**config.mk**
```make
export PLATFORM = asap7
export DESIGN_NAME = vga_timing_gen
export DESIGN_NICKNAME = d
export VERILOG_FILES = /design/src/rtl/vga_timing_gen.sv
export SDC_FILE = /design/constraint.sdc
export NUM_CORES = 1
export LEC_CHECK = 0
export ABC_AREA = 0
export BUFFER_PORTS_ARGS = -buffer_cell BUFx2_ASAP7_75t_R
export CELL_PAD_IN_SITES_DETAIL_PLACEMENT = 0
export CELL_PAD_IN_SITES_GLOBAL_PLACEMENT = 1
export CORE_MARGIN = 1.2
export CORE_UTILIZATION = 44
export CORNER = TC
export DETAILED_ROUTE_END_ITERATION = 16
export PLACE_DENSITY_LB_ADDON = 0.1
export SKIP_LAST_GASP = 1
export SLEW_MARGIN = 15
export SYNTH_ARGS = -nofsm -noshare
export SYNTH_HDL_FRONTEND = slang
export SYNTH_SLANG_ARGS = --single-unit
export TNS_END_PERCENT = 100
```
**constraint.sdc**
```tcl
# times in ps, capacitances in fF
create_clock -name CLOCK_25 -period 410 [get_ports CLOCK_25]
set_input_delay 41 -clock CLOCK_25 [delete_from_list [all_inputs] [get_ports CLOCK_25]]
set_output_delay 41 -clock CLOCK_25 [all_outputs]
set_load 2 [all_outputs]
```
**src/rtl/vga_timing_gen.sv**
```systemverilog
// 640x480@60 raster timing: x/y counters out, registered blanked RGB + syncs back.
// Latency: RGB/HS/VS/video_on lag x/y by exactly one clock. frame_start is aligned with x=0,y=0.
// Backpressure: none. Free-running every clock. Optional define VGA_TEST_PATTERN_EN replaces color with bars.
module vga_timing_gen #(
  parameter int H_VISIBLE = 640,
  parameter int H_FRONT   = 16,
  parameter int H_SYNC    = 96,
  parameter int H_BACK    = 48,
  parameter int V_VISIBLE = 480,
  parameter int V_FRONT   = 10,
  parameter int V_SYNC    = 2,
  parameter int V_BACK    = 33
) (
  input  logic        CLOCK_25,
  input  logic        RESET_N,
  input  logic [2:0]  color,
  output logic [11:0] x,
  output logic [11:0] y,
  output logic        VGA_HS,
  output logic        VGA_VS,
  output logic        VGA_R,
  output logic        VGA_G,
  output logic        VGA_B,
  output logic        video_on,
  output logic        frame_start
);

  localparam logic [11:0] H_LAST   = 12'(H_VISIBLE + H_FRONT + H_SYNC + H_BACK - 1);
  localparam logic [11:0] V_LAST   = 12'(V_VISIBLE + V_FRONT + V_SYNC + V_BACK - 1);
  localparam logic [11:0] H_VIS    = 12'(H_VISIBLE);
  localparam logic [11:0] V_VIS    = 12'(V_VISIBLE);
  localparam logic [11:0] HS_START = 12'(H_VISIBLE + H_FRONT);
  localparam logic [11:0] HS_END   = 12'(H_VISIBLE + H_FRONT + H_SYNC);
  localparam logic [11:0] VS_START = 12'(V_VISIBLE + V_FRONT);
  localparam logic [11:0] VS_END   = 12'(V_VISIBLE + V_FRONT + V_SYNC);

  logic [11:0] h_cnt_q, h_cnt_d;
  logic [11:0] v_cnt_q, v_cnt_d;
  logic        hs_q, hs_d;
  logic        vs_q, vs_d;
  logic [2:0]  rgb_q, rgb_d;
  logic        video_on_q, video_on_d;
  logic        frame_start_q, frame_start_d;

  logic        h_last;
  logic        v_last;
  logic        visible;

`ifdef VGA_TEST_PATTERN_EN
  // Input color is deliberately ignored while the bar pattern is selected.
  logic color_unused;
  assign color_unused = ^color;
`endif

  // Counter advance and output-stage decode from the current counter position.
  always_comb begin
    h_last  = (h_cnt_q == H_LAST);
    v_last  = (v_cnt_q == V_LAST);

    h_cnt_d = h_last ? 12'd0 : h_cnt_q + 12'd1;
    v_cnt_d = v_cnt_q;
    if (h_last) begin
      v_cnt_d = v_last ? 12'd0 : v_cnt_q + 12'd1;
    end

    visible    = (h_cnt_q < H_VIS) && (v_cnt_q < V_VIS);
    hs_d       = !((h_cnt_q >= HS_START) && (h_cnt_q < HS_END));
    vs_d       = !((v_cnt_q >= VS_START) && (v_cnt_q < VS_END));
    video_on_d = visible;
`ifdef VGA_TEST_PATTERN_EN
    // Vertical bars, 128 pixels wide, valued 0..4 across the visible line.
    rgb_d      = visible ? h_cnt_q[9:7] : 3'b000;
`else
    rgb_d      = visible ? color : 3'b000;
`endif
    // Next position is (0,0), so the pulse lands with x=0,y=0 on the outputs.
    frame_start_d = h_last && v_last;
  end

  // Counters and registered output stage; reset parks syncs inactive.
  always_ff @(posedge CLOCK_25 or negedge RESET_N) begin
    if (!RESET_N) begin
      h_cnt_q       <= 12'd0;
      v_cnt_q       <= 12'd0;
      hs_q          <= 1'b1;
      vs_q          <= 1'b1;
      rgb_q         <= 3'b000;
      video_on_q    <= 1'b0;
      frame_start_q <= 1'b0;
    end else begin
      h_cnt_q       <= h_cnt_d;
      v_cnt_q       <= v_cnt_d;
      hs_q          <= hs_d;
      vs_q          <= vs_d;
      rgb_q         <= rgb_d;
      video_on_q    <= video_on_d;
      frame_start_q <= frame_start_d;
    end
  end

  assign x           = h_cnt_q;
  assign y           = v_cnt_q;
  assign VGA_HS      = hs_q;
  assign VGA_VS      = vs_q;
  assign VGA_R       = rgb_q[2];
  assign VGA_G       = rgb_q[1];
  assign VGA_B       = rgb_q[0];
  assign video_on    = video_on_q;
  assign frame_start = frame_start_q;

endmodule

```
**asap7_excerpts/config.mk**
```make
# From asap7/config.mk (excerpt)
# A value set with ?= is a default, which the design's own settings replace.
export DONT_USE_CELLS          = *x1p*_ASAP7* *xp*_ASAP7*
export DONT_USE_CELLS          += SDF* ICG*
export MIN_ROUTING_LAYER       ?= M2
export MIN_CLK_ROUTING_LAYER   ?= M4
export MAX_ROUTING_LAYER       ?= M7
```
**asap7_excerpts/tech.lef**
```lef
# From asap7/lef/asap7_tech_1x_201209.lef (excerpt)
LAYER M1
  TYPE ROUTING ;
  DIRECTION VERTICAL ;
  PITCH 0.036 ;
  WIDTH 0.018 ;
END M1
LAYER M2
  TYPE ROUTING ;
  DIRECTION HORIZONTAL ;
  WIDTH 0.018 ;
  PITCH 0.045 0.036 ;
END M2
LAYER M3
  TYPE ROUTING ;
  DIRECTION VERTICAL ;
  PITCH 0.036 ;
  WIDTH 0.018 ;
END M3
LAYER M4
  TYPE ROUTING ;
  DIRECTION HORIZONTAL ;
  PITCH 0.048 ;
  WIDTH 0.024 ;
END M4
LAYER M5
  TYPE ROUTING ;
  DIRECTION VERTICAL ;
  PITCH 0.048 ;
  WIDTH 0.024 ;
END M5
LAYER M6
  TYPE ROUTING ;
  DIRECTION HORIZONTAL ;
  PITCH 0.064 ;
  WIDTH 0.032 ;
END M6
LAYER M7
  TYPE ROUTING ;
  DIRECTION VERTICAL ;
  PITCH 0.064 ;
  WIDTH 0.032 ;
  TYPE ROUTING ;
  DIRECTION VERTICAL ;
END M7
# From asap7/lef/asap7sc7p5t_28_R_1x_220121a.lef (excerpt)
SITE asap7sc7p5t
  CLASS CORE ;
  SIZE 0.054 BY 0.270 ;
END asap7sc7p5t
```
**asap7_excerpts/setRC.tcl**
```tcl
# From asap7/setRC.tcl (excerpt)
# Resistance in kohm and capacitance in fF, per um of wire. Final timing uses extracted values instead.
set_layer_rc -layer M2 -resistance 4.62311E-02 -capacitance 1.84542E-01
set_layer_rc -layer M3 -resistance 3.63251E-02 -capacitance 1.53955E-01
set_layer_rc -layer M4 -resistance 2.03083E-02 -capacitance 1.89434E-01
set_layer_rc -layer M5 -resistance 1.93005E-02 -capacitance 1.71593E-01
set_layer_rc -layer M6 -resistance 1.18619E-02 -capacitance 1.76146E-01
set_layer_rc -layer M7 -resistance 1.25311E-02 -capacitance 1.47030E-01
set_wire_rc -signal -resistance 3.23151E-02 -capacitance 1.73323E-01
set_wire_rc -clock -resistance 5.13971E-02 -capacitance 1.44549E-01
```
**asap7_excerpts/cells.lib**
```liberty
/* Parts of the Liberty data used for synthesis and timing (excerpt, values as in the source).
   Cells: for some kinds of gate, the type with the most total area after synthesis (run 1). It also
   covers part of the worst setup path after layout (run 1). Some of that path's arcs have their
   delay table, with only the index points near the path's slews and loads. Where several tables fit
   an arc's edges, the slowest sets its delay; tables that set no delay on this path are left out.
   All files have the units and conditions of the first. Everything else is left out. */
/* asap7/lib/NLDM/asap7sc7p5t_INVBUF_RVT_TT_nldm_220122.lib.gz */
library (asap7sc7p5t_INVBUF_RVT_TT_nldm_211120) {
  delay_model : table_lookup;
  capacitive_load_unit (1,ff);
  leakage_power_unit : "1pW";
  time_unit : "1ps";
  voltage_unit : "1V";
  input_threshold_pct_fall : 50;
  input_threshold_pct_rise : 50;
  nom_temperature : 25;
  nom_voltage : 0.7;
  output_threshold_pct_fall : 50;
  output_threshold_pct_rise : 50;
  slew_lower_threshold_pct_fall : 10;
  slew_lower_threshold_pct_rise : 10;
  slew_upper_threshold_pct_fall : 90;
  slew_upper_threshold_pct_rise : 90;
  operating_conditions (PVT_0P7V_25C) {
    process : 1;
    temperature : 25;
    voltage : 0.7;
  }
  cell (INVx1_ASAP7_75t_R) {
    area : 0.04374;
    leakage_power () {
      value : 51.1588;
    }
    pin (Y) {
      direction : output;
      function : "!A";
      max_capacitance : 46.08;
    }
    pin (A) {
      direction : input;
      capacitance : 0.619928;
      rise_capacitance : 0.619928;
      fall_capacitance : 0.619647;
    }
  }
}
/* asap7/lib/NLDM/asap7sc7p5t_SEQ_RVT_TT_nldm_220123.lib */
library (asap7sc7p5t_SEQ_RVT_TT_nldm_220123) {
  lu_table_template (delay_template_7x7) {
    variable_1 : input_net_transition;
    variable_2 : total_output_net_capacitance;
  }
  cell (DFFASRHQNx1_ASAP7_75t_R) {
    area : 0.37908;
    leakage_power () {
      value : 288.555;
    }
    pin (QN) {
      direction : output;
      function : "IQN";
      max_capacitance : 46.08;
      timing () {
        related_pin : "CLK";
        timing_sense : non_unate;
        timing_type : rising_edge;
        cell_fall (delay_template_7x7) {
          index_1 ("10, 20, 40");
          index_2 ("2.88, 5.76");
          values ( \
            "68.9454, 82.3745", \
            "72.3062, 85.7377", \
            "77.9739, 91.4094" \
          );
        }
      }
    }
    pin (CLK) {
      direction : input;
      capacitance : 0.462899;
      rise_capacitance : 0.462899;
      fall_capacitance : 0.461096;
    }
    pin (D) {
      direction : input;
      capacitance : 0.561679;
      rise_capacitance : 0.561679;
      fall_capacitance : 0.558755;
    }
    pin (RESETN) {
      direction : input;
      capacitance : 0.73979;
      rise_capacitance : 0.73979;
      fall_capacitance : 0.737324;
    }
    pin (SETN) {
      direction : input;
      capacitance : 1.07945;
      rise_capacitance : 1.07724;
      fall_capacitance : 1.07945;
    }
    ff (IQN,IQNN) {
      clear : "!SETN";
      clocked_on : "CLK";
      next_state : "!D";
      preset : "!RESETN";
    }
  }
}
/* asap7/lib/NLDM/asap7sc7p5t_SIMPLE_RVT_TT_nldm_211120.lib.gz */
library (asap7sc7p5t_SIMPLE_RVT_TT_nldm_211120) {
  lu_table_template (delay_template_7x7_x1) {
    variable_1 : input_net_transition;
    variable_2 : total_output_net_capacitance;
  }
  cell (AND2x2_ASAP7_75t_R) {
    area : 0.08748;
    leakage_power () {
      value : 149.786;
    }
    pin (Y) {
      direction : output;
      function : "(A * B)";
      max_capacitance : 92.16;
    }
    pin (A) {
      direction : input;
      capacitance : 0.483326;
      rise_capacitance : 0.483326;
      fall_capacitance : 0.470103;
    }
    pin (B) {
      direction : input;
      capacitance : 0.526322;
      rise_capacitance : 0.526025;
      fall_capacitance : 0.526322;
    }
  }
  cell (OR3x1_ASAP7_75t_R) {
    area : 0.08748;
    leakage_power () {
      value : 98.7865;
    }
    pin (Y) {
      direction : output;
      function : "(A) + (B) + (C)";
      max_capacitance : 46.08;
      timing () {
        related_pin : "B";
        timing_sense : positive_unate;
        timing_type : combinational;
        cell_fall (delay_template_7x7_x1) {
          index_1 ("80, 160, 320");
          index_2 ("1.44, 2.88");
          values ( \
            "46.0072, 52.2006", \
            "56.285, 62.7755", \
            "72.1708, 79.2073" \
          );
        }
      }
    }
    pin (A) {
      direction : input;
      capacitance : 0.591509;
      rise_capacitance : 0.591509;
      fall_capacitance : 0.589412;
    }
    pin (B) {
      direction : input;
      capacitance : 0.553062;
      rise_capacitance : 0.541743;
      fall_capacitance : 0.553062;
    }
    pin (C) {
      direction : input;
      capacitance : 0.553348;
      rise_capacitance : 0.540973;
      fall_capacitance : 0.553348;
    }
  }
  cell (OR5x1_ASAP7_75t_R) {
    area : 0.11664;
    pin (Y) {
      direction : output;
      function : "(A) + (B) + (C) + (D) + (E)";
      max_capacitance : 46.08;
      timing () {
        related_pin : "B";
        timing_sense : positive_unate;
        timing_type : combinational;
        cell_fall (delay_template_7x7_x1) {
          index_1 ("20, 40, 80");
          index_2 ("5.76, 11.52");
          values ( \
            "67.1346, 87.6673", \
            "71.4489, 92.0036", \
            "79.8665, 100.514" \
          );
        }
      }
      timing () {
        related_pin : "E";
        timing_sense : positive_unate;
        timing_type : combinational;
        cell_fall (delay_template_7x7_x1) {
          index_1 ("40, 80");
          index_2 ("2.88, 5.76");
          values ( \
            "63.4548, 75.3126", \
            "68.4875, 80.4544" \
          );
        }
      }
    }
    pin (A) {
      direction : input;
      capacitance : 0.516661;
      rise_capacitance : 0.516661;
      fall_capacitance : 0.515297;
    }
    pin (B) {
      direction : input;
      capacitance : 0.469667;
      rise_capacitance : 0.458156;
      fall_capacitance : 0.469667;
    }
    pin (C) {
      direction : input;
      capacitance : 0.468006;
      rise_capacitance : 0.456165;
      fall_capacitance : 0.468006;
    }
    pin (D) {
      direction : input;
      capacitance : 0.468636;
      rise_capacitance : 0.457041;
      fall_capacitance : 0.468636;
    }
    pin (E) {
      direction : input;
      capacitance : 0.505944;
      rise_capacitance : 0.493509;
      fall_capacitance : 0.505944;
    }
  }
  cell (XNOR2x2_ASAP7_75t_R) {
    area : 0.16038;
    leakage_power () {
      value : 236.537;
    }
    pin (Y) {
      direction : output;
      function : "(A * B) + (!A * !B)";
      max_capacitance : 92.16;
      timing () {
        related_pin : "B";
        timing_sense : negative_unate;
        timing_type : combinational;
        when : "!A";
        cell_rise (delay_template_7x7_x1) {
          index_1 ("5, 10, 20, 40");
          index_2 ("1.44, 2.88, 5.76");
          values ( \
            "28.2009, 31.5034, 37.5101", \
            "29.7374, 33.0178, 39.0257", \
            "32.7222, 36.0274, 42.0367", \
            "37.669, 40.9712, 46.978" \
          );
        }
      }
    }
    pin (A) {
      direction : input;
      capacitance : 0.972655;
      rise_capacitance : 0.968393;
      fall_capacitance : 0.972655;
    }
    pin (B) {
      direction : input;
      capacitance : 0.940348;
      rise_capacitance : 0.940348;
      fall_capacitance : 0.83577;
    }
  }
}
```
**Use of the excerpt's cells after synthesis (run 1)**

Cells by type:

| cell | number | total area (µm²) |
|---|---|---|
| DFFASRHQNx1 | 31 | 11.751 |
| INVx1 | 37 | 1.618 |
| XNOR2x2 | 10 | 1.604 |
| OR3x1 | 13 | 1.137 |
| AND2x2 | 12 | 1.050 |
| OR5x1 | 4 | 0.467 |
| types not in the excerpt (19) | 51 | 5.278 |
| total | 158 | 22.905 |

**Cell delays on the worst setup path of the routed design (run 1)**

With extracted wires. A load is pins plus wire; the timer also models wire resistance, so a delay can differ from the table's value at that load.

- Path kind: reg-to-reg
- Launch clock arrival: 50.4 ps

Arc by arc:

| cell | arc | transitions | wire delay to the input (ps) | slew at the input (ps) | load capacitance (fF) | cell delay (ps) |
|---|---|---|---|---|---|---|
| DFFASRHQNx1 | CLK to QN | rise to fall | 0.0 | 29.6 | 4.43 | 82.0 |
| OR5x1 | E to Y | fall to fall | 0.4 | 50.7 | 3.23 | 66.2 |
| OR5x1 | B to Y | fall to fall | 0.2 | 34.9 | 9.97 | 84.3 |
| OR3x1 | B to Y | fall to fall | 1.8 | 83.6 | 1.59 | 47.0 |
| XNOR2x2 | B to Y | fall to rise | 0.2 | 19.6 | 0.59 | 30.6 |

- Arrival: 363.2 ps
- Data required time: 443.6 ps
- Setup slack: 80.4 ps

==> flow_summary.yaml, run 1 <==
grt:
  grt_pass1_wl_um: 711
  grtUsageTotal_pct: 6.19
  first_global_vias: 1577
  grt_overflow: 0
  grt_max_degree: 32
timing:
  drv_slew: 0
  finalClockSkew_ps: 4.39
  max_slew_margin_pct: 55.7
  tightest_slew_ps: 142
  period_share_pct: 80.4
  setup_viol: 0
  period_needed_ps: 330
  rsz0062_at_grt: "false"
  hold_viol: 0
  fmax_mhz: 3030
  fin_tns_setup_ps: 0
  fin_ws_ps: 80.4
critical_path:
  crit_type: "flip-flop to flip-flop"
  worstPathArrival_ps: 363
  path_max_fanout: 10
  cp_data_required_time_ps: 444
  start_kind: "flip-flop"
  crit_path_end_kind: "flip-flop"
floorplanning:
  num_rows: 26
  core_um2: 50.0
  io-pin-count: 36
  initial_core_util_pct: 45.8
  dieArea_um2: 92.4
  fp.dieH_um: 9.62
  die_w_um: 9.62
place:
  hpwl_um: 315
  place_area_um2: 27.9
  dp.cells: 271
  io_buffers: 35
  pre_cts_ws_ps: 83.0
  gp_congestion: 0.530
cts:
  htreeDepth: 2
  cts_tree: "built"
  cts_buffers: 5
  clock_latency_ps: 50
  cts_hold_buf: 0
  clock-sinks: 31
  ctsResizeCount: 0
  cts_root_buf: "BUFx2"
  clk_pin_slew_ps: 30
  clock_path_buffers: 2
  post-cts-setup-buffers: 0
cells_and_area:
  antenna_cells: 0
  final_area_um2: 28.6
  nFillCells: 274
  final_cell_mix: "BUFx2, INVx1, DFFASRHQNx1, TIEHIx1, OR3x1"
  stdcell_count: 279
  drive_gt1_share_pct: 32.6
  finalNetCount: 231
  area_delta_synth_final_pct: 25.0
  final_common_cell: "BUFx2"
detailed_routing:
  wire_per_inst_um: 1.51
  routed-wl-m4_um: 43
  post-route-drc-count: 0
  vias: 1619
  ant_nets: 0
  wl_m2_um: 158
  drt_iter0_drc: 42
  drt_wl_total_um: 422
  first_pass_iters: 3
  wl_m3_um: 205
  viasPerCell: 5.80
power:
  ir_worst_vdd_mv: 1.46
  power_leakage_uw: 0.0225
  power_density_nw_per_um2: 4150
logic_synthesis:
  syn_area_per_cell_um2: 0.145
  ys_seq_elements: 31
  syn_area_um2: 22.9
  synthDistinctLibCells: 25
  yosysSeqAreaShare_pct: 51.3
  synthCells: 158
  yosys_warnings: 1
outcome:
  status: "finished clean"
worst_hold_path:
  hold_path_class: "input port to flip-flop"
job:
  maxCapViolCount: 0
[cell type report]
cell class	count	area (um2)	share of cell area, %
inverters	37	1.62	5.65
flip-flops and latches	31	11.8	41.0
tie cells	31	1.36	4.74
multi-input cells	85	9.13	31.9
repair buffers	35	2.55	8.91
well taps	52	1.52	5.30
clock buffers	8	0.714	2.49
[kinds of logic (layout without fill, tap and decap cells)]
kind of cell	after synthesis	in the layout	synth area share, %
buf+inv	41	80	8.66
other cells	1	31	0.191
compound gates	15	15	7.26
flops	31	31	51.3
simple gates	58	58	24.1
xor+xnor	12	12	8.47
[flip-flops by register name, indices dropped and copies added, names as in the netlist]
| signal | flops |
|---|---|
| video_on | 1 |
| x | 12 |
| VGA_VS | 1 |
| VGA_HS | 1 |
| frame_start | 1 |
| rgb_q | 3 |
| y | 12 |
[worst paths after layout]
path,startpoint,cells past startpoint,to,slack (ps)
max,x[0]$_DFF_PN0_,4,y[8]$_DFFE_PN0P_,80
min,color[0],2,rgb_q[0]$_DFF_PN0_,5
max reg2reg,x[0]$_DFF_PN0_,4,y[8]$_DFFE_PN0P_,80
min reg2reg,x[0]$_DFF_PN0_,0,x[0]$_DFF_PN0_,63
max in group asynchronous,RESET_N,1,VGA_HS$_DFF_PN1_,332
min in group asynchronous,RESET_N,1,frame_start$_DFF_PN0_,9
[metrics by stage]
step                      util [%]  hold WS [ps]  total power, uW
after floorplan                  -          14.3             60.9
after global placement        55.8          59.8             63.8
after detailed placement      55.8          61.7             63.8
after CTS                     57.2          5.12              119
after global routing          57.2          1.11              123
final                         57.2          5.37              119
[where the power goes]
group          internal (uW)  switching, uW
combinational           1.33           4.49
sequential              56.0          0.121
clock                   27.3           29.6
total                   84.6           34.2
[critical path, cell delays in order (launching register included)]
cell and delay [ps]:
DFFASRHQNx1 82, OR5x1 66, OR5x1 84, OR3x1 47, XNOR2x2 31
[synth_stat cells]
cell type | count | area (um2)
AND2x2 | 12 | 1.05
AND3x1 | 5 | 0.437
AND4x1 | 4 | 0.408
AND5x1 | 1 | 0.117
AO21x1 | 5 | 0.437
AOI211x1 | 1 | 0.175
BUFx2 | 3 | 0.219
BUFx6f | 1 | 0.146
DFFASRHQNx1 | 31 | 11.8
INVx1 | 37 | 1.62
NAND2x1 | 3 | 0.262
NAND3x1 | 1 | 0.160
NOR2x1 | 2 | 0.175
NOR3x1 | 1 | 0.160
OA21x2 | 2 | 0.204
OA33x2 | 1 | 0.146
OAI21x1 | 6 | 0.700
OR2x2 | 5 | 0.437
OR3x1 | 13 | 1.14
OR4x1 | 7 | 0.714
OR5x1 | 4 | 0.467
TIEHIx1 | 1 | 0.0437
XNOR2x1 | 1 | 0.175
XNOR2x2 | 10 | 1.60
XOR2x2 | 1 | 0.160
[metal layers]
metal	share of wire, %	GRT usage (%)	vias up
M7	0	0	-
M6	0	0	0
M5	3.6	2.27	0
M4	10	3.13	22
M3	49	12.3	91
M2	37	12.6	895
M1	-	-	611
No activity file was read; power rests on OpenSTA's default activity.
==> inputs of run 2 (changes only) <==
--- a/config.mk
+++ b/config.mk
@@ -5,12 +5,12 @@
 export SDC_FILE = /design/constraint.sdc
 export NUM_CORES = 1
 export LEC_CHECK = 0
-export ABC_AREA = 0
+export ABC_AREA = 1
 export BUFFER_PORTS_ARGS = -buffer_cell BUFx2_ASAP7_75t_R
 export CELL_PAD_IN_SITES_DETAIL_PLACEMENT = 0
 export CELL_PAD_IN_SITES_GLOBAL_PLACEMENT = 1
 export CORE_MARGIN = 1.2
-export CORE_UTILIZATION = 44
+export CORE_UTILIZATION = 45
 export CORNER = TC
 export DETAILED_ROUTE_END_ITERATION = 16
 export PLACE_DENSITY_LB_ADDON = 0.1
==> constraint.sdc (replaced) <==
# times in ps, capacitances in fF
create_clock -name CLOCK_25 -period 340 [get_ports CLOCK_25]
set_input_delay 34 -clock CLOCK_25 [delete_from_list [all_inputs] [get_ports CLOCK_25]]
set_output_delay 34 -clock CLOCK_25 [all_outputs]
set_load 2 [all_outputs]
==> flow_summary.yaml, run 2 <==
grt:
  grt_max_degree: 32
  first_global_vias: 1623
  grt_pass1_wl_um: 762
  grtUsageTotal_pct: 5.90
  grt_overflow: 0
critical_path:
  crit_chain: "NOR2x2 > NAND2x2 > NOR3x2 > INVx1 > AND3x1"
  worstPathArrival_ps: 315
  crit_path_end_kind: "flip-flop"
  crit_type: "flip-flop to flip-flop"
  start_kind: "flip-flop"
  cp_data_required_time_ps: 374
  critPathSlowestCell: "DFFASRHQNx1"
  regToRegStartpoint: "x[0]$_DFF_PN0_"
  path_max_fanout: 12
  setup.worst_path.start: "x[0]$_DFF_PN0_"
  cp_slowest_stage_delay_ps: 82
  reg2reg_depth: 5
timing:
  finalClockSkew_ps: 5.24
  fin_tns_setup_ps: 0
  setup_viol: 0
  max_slew_margin_pct: 56.7
  rsz0062_at_grt: "false"
  hold_viol: 0
  fmax_mhz: 3560
  period_share_pct: 82.6
  tightest_slew_ps: 139
  period_needed_ps: 281
  drv_slew: 0
power:
  power_density_nw_per_um2: 4610
  p_int_uw: 108
  power_frac_clock_pct: 50.7
  p_comb_share_pct: 5.3
  power_leakage_uw: 0.0273
  power.switching_uw: 45.4
  p_seq_share_pct: 44.0
  ir_worst_vdd_mv: 1.48
  swShare_pct: 29.6
floorplanning:
  io-pin-count: 36
  dieArea_um2: 103
  fp.dieH_um: 10.2
  die_w_um: 10.2
  num_rows: 28
  initial_core_util_pct: 46.5
  core_um2: 58.4
cts:
  clock-sinks: 31
  clk_pin_slew_ps: 34
  clock_path_buffers: 2
  cts_root_buf: "BUFx2"
  htreeDepth: 2
  cts_tree: "built"
  cts_buffers: 5
  clock_latency_ps: 52
detailed_routing:
  viasPerCell: 5.34
  drt_wl_total_um: 451
  vias: 1667
  ant_nets: 0
  post-route-drc-count: 0
  drt_iter0_drc: 17
  first_pass_iters: 3
  wire_per_inst_um: 1.45
cells_and_area:
  final_common_cell: "BUFx2"
  stdcell_count: 312
  drive_gt1_share_pct: 35.5
  antenna_cells: 0
  area_delta_synth_final_pct: 22.8
  final_cell_mix: "BUFx2, DFFASRHQNx1, TIEHIx1, INVx1, NAND2x1"
  finalNetCount: 260
outcome:
  status: "finished clean"
logic_synthesis:
  yosys_warnings: 1
  synthDistinctLibCells: 32
  syn_area_um2: 27.2
  yosysSeqAreaShare_pct: 43.3
  yosysTopAreaCell: "DFFASRHQNx1"
  synth_top_flop_cell: "DFFASRHQNx1"
  synth_top_cells_by_count: "DFFASRHQNx1, INVx1, NAND2x1"
  synth.most_common_cell: "DFFASRHQNx1"
  ys_top_cells_by_area: "DFFASRHQNx1, XOR2x2, OAI21x1"
  syn_area_per_cell_um2: 0.148
  synthArstFlopShare_pct: 100
  synth_top_area_share_pct: 43.3
  ys_seq_elements: 31
  synthCells: 183
place:
  dp.cells: 301
  hpwl_um: 353
  io_buffers: 35
  gp_congestion: 0.542
job:
  maxCapViolCount: 0
worst_hold_path:
  hold_path_class: "input port to async pin"
## run 2: changes by cell type after synthesis, sizes merged, moves of 4 or more
| cell | before | now |
|---|---|---|
| XOR2 | 1 | 17 |
| XNOR2 | 11 | 0 |
| OR3 | 13 | 4 |
| OR4 | 7 | 0 |
| NOR2 | 2 | 17 |
| OAI21 | 6 | 17 |
| NAND2 | 3 | 23 |
| OR2 | 5 | 1 |
## run 2: final cells by class
type                            instances  area, um2
Sequential cell                        31       11.8
Multi-Input combinational cell        113       13.3
Clock buffer                            7      0.744
Timing Repair Buffer                   38       2.77
Tap cell                               56       1.63
Clock inverter                          1     0.0729
Fill cell                             352       25.0
Tie cell                               31       1.36
Inverter                               35       1.69
## run 2: final timing paths
path                       slack, ps                 end
hold reg to reg                   61      x[0]$_DFF_PN0_
setup / recovery                  59      x[5]$_DFF_PN0_
max in group asynchronous        273    VGA_VS$_DFF_PN1_
setup reg to reg                  59      x[5]$_DFF_PN0_
hold / removal                     2    y[8]$_DFFE_PN0P_
min in group CLOCK_25             13  rgb_q[2]$_DFF_PN0_
## run 2: per-stage QoR
stage                     total power [uW]  hold slack [ps]  area (um2)  setup slack (ps)  util (%)
after floorplan                       73.9             7.33        28.5               104         -
after global placement                77.5             57.5        32.3              67.5      55.3
after detailed placement              77.5             57.8        32.3              61.5      55.3
after CTS                              155             3.32        33.3              58.4      57.1
after global routing                   159             4.02        33.3              46.9      57.1
final                                  154             2.34        33.3              59.2      57.1
## run 2: power by group through the flow
stage	logic [uW]	registers, uW	clock network, uW
floorplan	3.93	69.9	0
global placement	7.54	69.9	0
finish	8.15	67.6	77.8
detailed placement	7.59	70.0	0
CTS	8.17	67.6	79.2
global route	8.89	67.5	82.8
## run 2: critical path: cells and delay by family (launching register included)
family	cells	cell delay [ps]
simple gates	4	153
flops	1	82
buf+inv	1	27
## run 2: routing by layer
metal	track usage [%]	vias to the layer above	wire (um)
M1	-	670	-
M2	13.4	906	186
M3	11.0	67	208
M4	2.40	24	35
M5	2.12	0	20
M6	0	0	0
M7	0	-	0
## run 2: cells by family after synthesis
logic type / after synthesis / synth area share [%]
compound gates: 24 / 9.98
xor+xnor: 17 / 10.1
buf+inv: 38 / 7.51
flops: 31 / 43.3
other cells: 1 / 0.161
simple gates: 72 / 28.9
## run 2: repair_timing
item,4_1_cts,5_1_grt
endpoints found under the hold margin,3,0
resized for setup,0,0
hold buffers,3,0
setup buffers,0,0
==> inputs of run 3 (changes only) <==
==> constraint.sdc (replaced) <==
# times in ps, capacitances in fF
create_clock -name CLOCK_25 -period 260 [get_ports CLOCK_25]
set_input_delay 26 -clock CLOCK_25 [delete_from_list [all_inputs] [get_ports CLOCK_25]]
set_output_delay 26 -clock CLOCK_25 [all_outputs]
set_load 2 [all_outputs]
==> flow_summary.yaml, run 3 (same netlist as run 2, synthesis figures left out) <==
grt:
  grtUsageTotal_pct: 6.10
  grt_overflow: 0
  first_global_vias: 1729
  grt_max_degree: 32
  grt_pass1_wl_um: 795
detailed_routing:
  vias: 1745
  drt_iter0_drc: 14
  wire_per_inst_um: 1.44
  wl_m2_um: 176
  first_pass_iters: 3
  drt_wl_total_um: 467
  post-route-drc-count: 0
  routed-wl-m4_um: 43
  ant_nets: 0
  viasPerCell: 5.37
  wl_m3_um: 229
floorplanning:
  die_w_um: 10.2
  core_um2: 58.4
  initial_core_util_pct: 46.5
  io-pin-count: 36
  fp.dieH_um: 10.2
  dieArea_um2: 103
  num_rows: 28
timing:
  max_slew_margin_pct: 57.2
  setup_viol: 0
  hold_viol: 0
  period_share_pct: 94.7
  drv_slew: 0
  tightest_slew_ps: 137
  rsz0062_at_grt: "false"
  fin_tns_setup_ps: 0
  finalClockSkew_ps: 4.92
  period_needed_ps: 246
  fmax_mhz: 4060
cts:
  cts_buffers: 5
  clock_path_buffers: 2
  cts_root_buf: "BUFx2"
  htreeDepth: 2
  clock-sinks: 31
  post-cts-setup-buffers: 0
  clk_pin_slew_ps: 28
  clock_latency_ps: 51
  cts_tree: "built"
  ctsResizeCount: 0
cells_and_area:
  final_area_um2: 34.4
  finalNetCount: 273
  area_delta_synth_final_pct: 26.5
  antenna_cells: 0
  drive_gt1_share_pct: 38.7
  final_common_cell: "BUFx2"
  final_cell_mix: "BUFx2, DFFASRHQNx1, TIEHIx1, INVx1, NAND2x1"
critical_path:
  cp_data_required_time_ps: 293
  worstPathArrival_ps: 279
  crit_path_end_kind: "flip-flop"
  path_max_fanout: 10
  crit_type: "flip-flop to flip-flop"
  start_kind: "flip-flop"
power:
  p_int_uw: 135
  ir_worst_vdd_mv: 2.07
  p_comb_share_pct: 5.8
  power_leakage_uw: 0.0296
  power_frac_clock_pct: 47.6
  swShare_pct: 28.9
  p_seq_share_pct: 46.7
  power.switching_uw: 54.9
  power_density_nw_per_um2: 5520
place:
  io_buffers: 35
  gp_congestion: 0.539
  hpwl_um: 366
  place_area_um2: 33.4
worst_hold_path:
  hold_path_class: "input port to flip-flop"
job:
  maxCapViolCount: 0
outcome:
  status: "finished clean"
[run 3: cell count changes in the layout (fill, tap and decap cells not counted)]
cell   before  now
BUFx3       0   12
BUFx2      43   46
INVx3       3    2
BUFx8       1    0
[run 3: area by class of cell]
cell class / instances / area (um2)
multi-input combinational: 113 / 13.3
tap: 56 / 1.63
tie: 31 / 1.36
inverter: 35 / 1.69
sequential: 31 / 11.8
clock buffer: 8 / 0.714
timing repair buffer: 51 / 3.89
fill: 331 / 24.0
[run 3: critical path: stages, from the launching register on]
cell and delay, ps:
DFFASRHQNx1 76, NOR2x2 25, NAND2x2 31, NOR3x2 42
INVx1 26, AND3x1 28
[run 3: path summary, 6_finish.rpt]
kind | slack, ps | depth (start not counted) | to | start
hold reg to reg | 67 | 1 | x[10]$_DFF_PN0_ | x[10]$_DFF_PN0_
max in group asynchronous | 184 | 2 | VGA_VS$_DFF_PN1_ | RESET_N
setup reg to reg | 14 | 5 | x[5]$_DFF_PN0_ | x[1]$_DFF_PN0_
min in group asynchronous | 10 | 2 | x[11]$_DFF_PN0_ | RESET_N
setup / recovery | 14 | 5 | x[5]$_DFF_PN0_ | x[1]$_DFF_PN0_
hold / removal | 9 | 3 | rgb_q[0]$_DFF_PN0_ | color[0]
[run 3: through the flow]
stage	instances	hold slack, ps	util (%)	power [uW]	setup WS, ps
3_3_place_gp	313	49.6	57.1	101	14.4
4_1_cts	325	6.35	58.9	192	15.2
6_report	325	8.68	58.9	190	13.9
2_1_floorplan	213	-0.668	-	96.6	24.2
3_5_place_dp	313	49.9	57.1	101	14.7
5_1_grt	325	5.07	58.9	198	5.70
[run 3: repair_timing]
| item | 4_1_cts | 5_1_grt |
|---|---|---|
| hold endpoints to repair | 32 | 0 |
| setup endpoints to repair | 0 | 0 |
| hold buffers | 4 | 0 |
[run 3: power by group through the flow]
| stage | clock network (uW) | registers [uW] | logic, uW |
|---|---|---|---|
| 2_1_floorplan | 0 | 91.5 | 5.13 |
| 6_report | 90.3 | 88.5 | 10.9 |
| 5_1_grt | 98.2 | 88.4 | 11.8 |
| 3_5_place_dp | 0 | 91.5 | 9.86 |
| 3_3_place_gp | 0 | 91.5 | 9.83 |
| 4_1_cts | 93.1 | 88.4 | 10.9 |
[run 3: routing by layer]
metal	global-route usage [%]	part of all wire, %	up-vias
M1	-	-	698
M2	13.2	38	949
M3	12.2	49	76
M4	2.56	9.2	22
M5	1.83	3.6	0
M6	0	0	0
M7	0	0	-
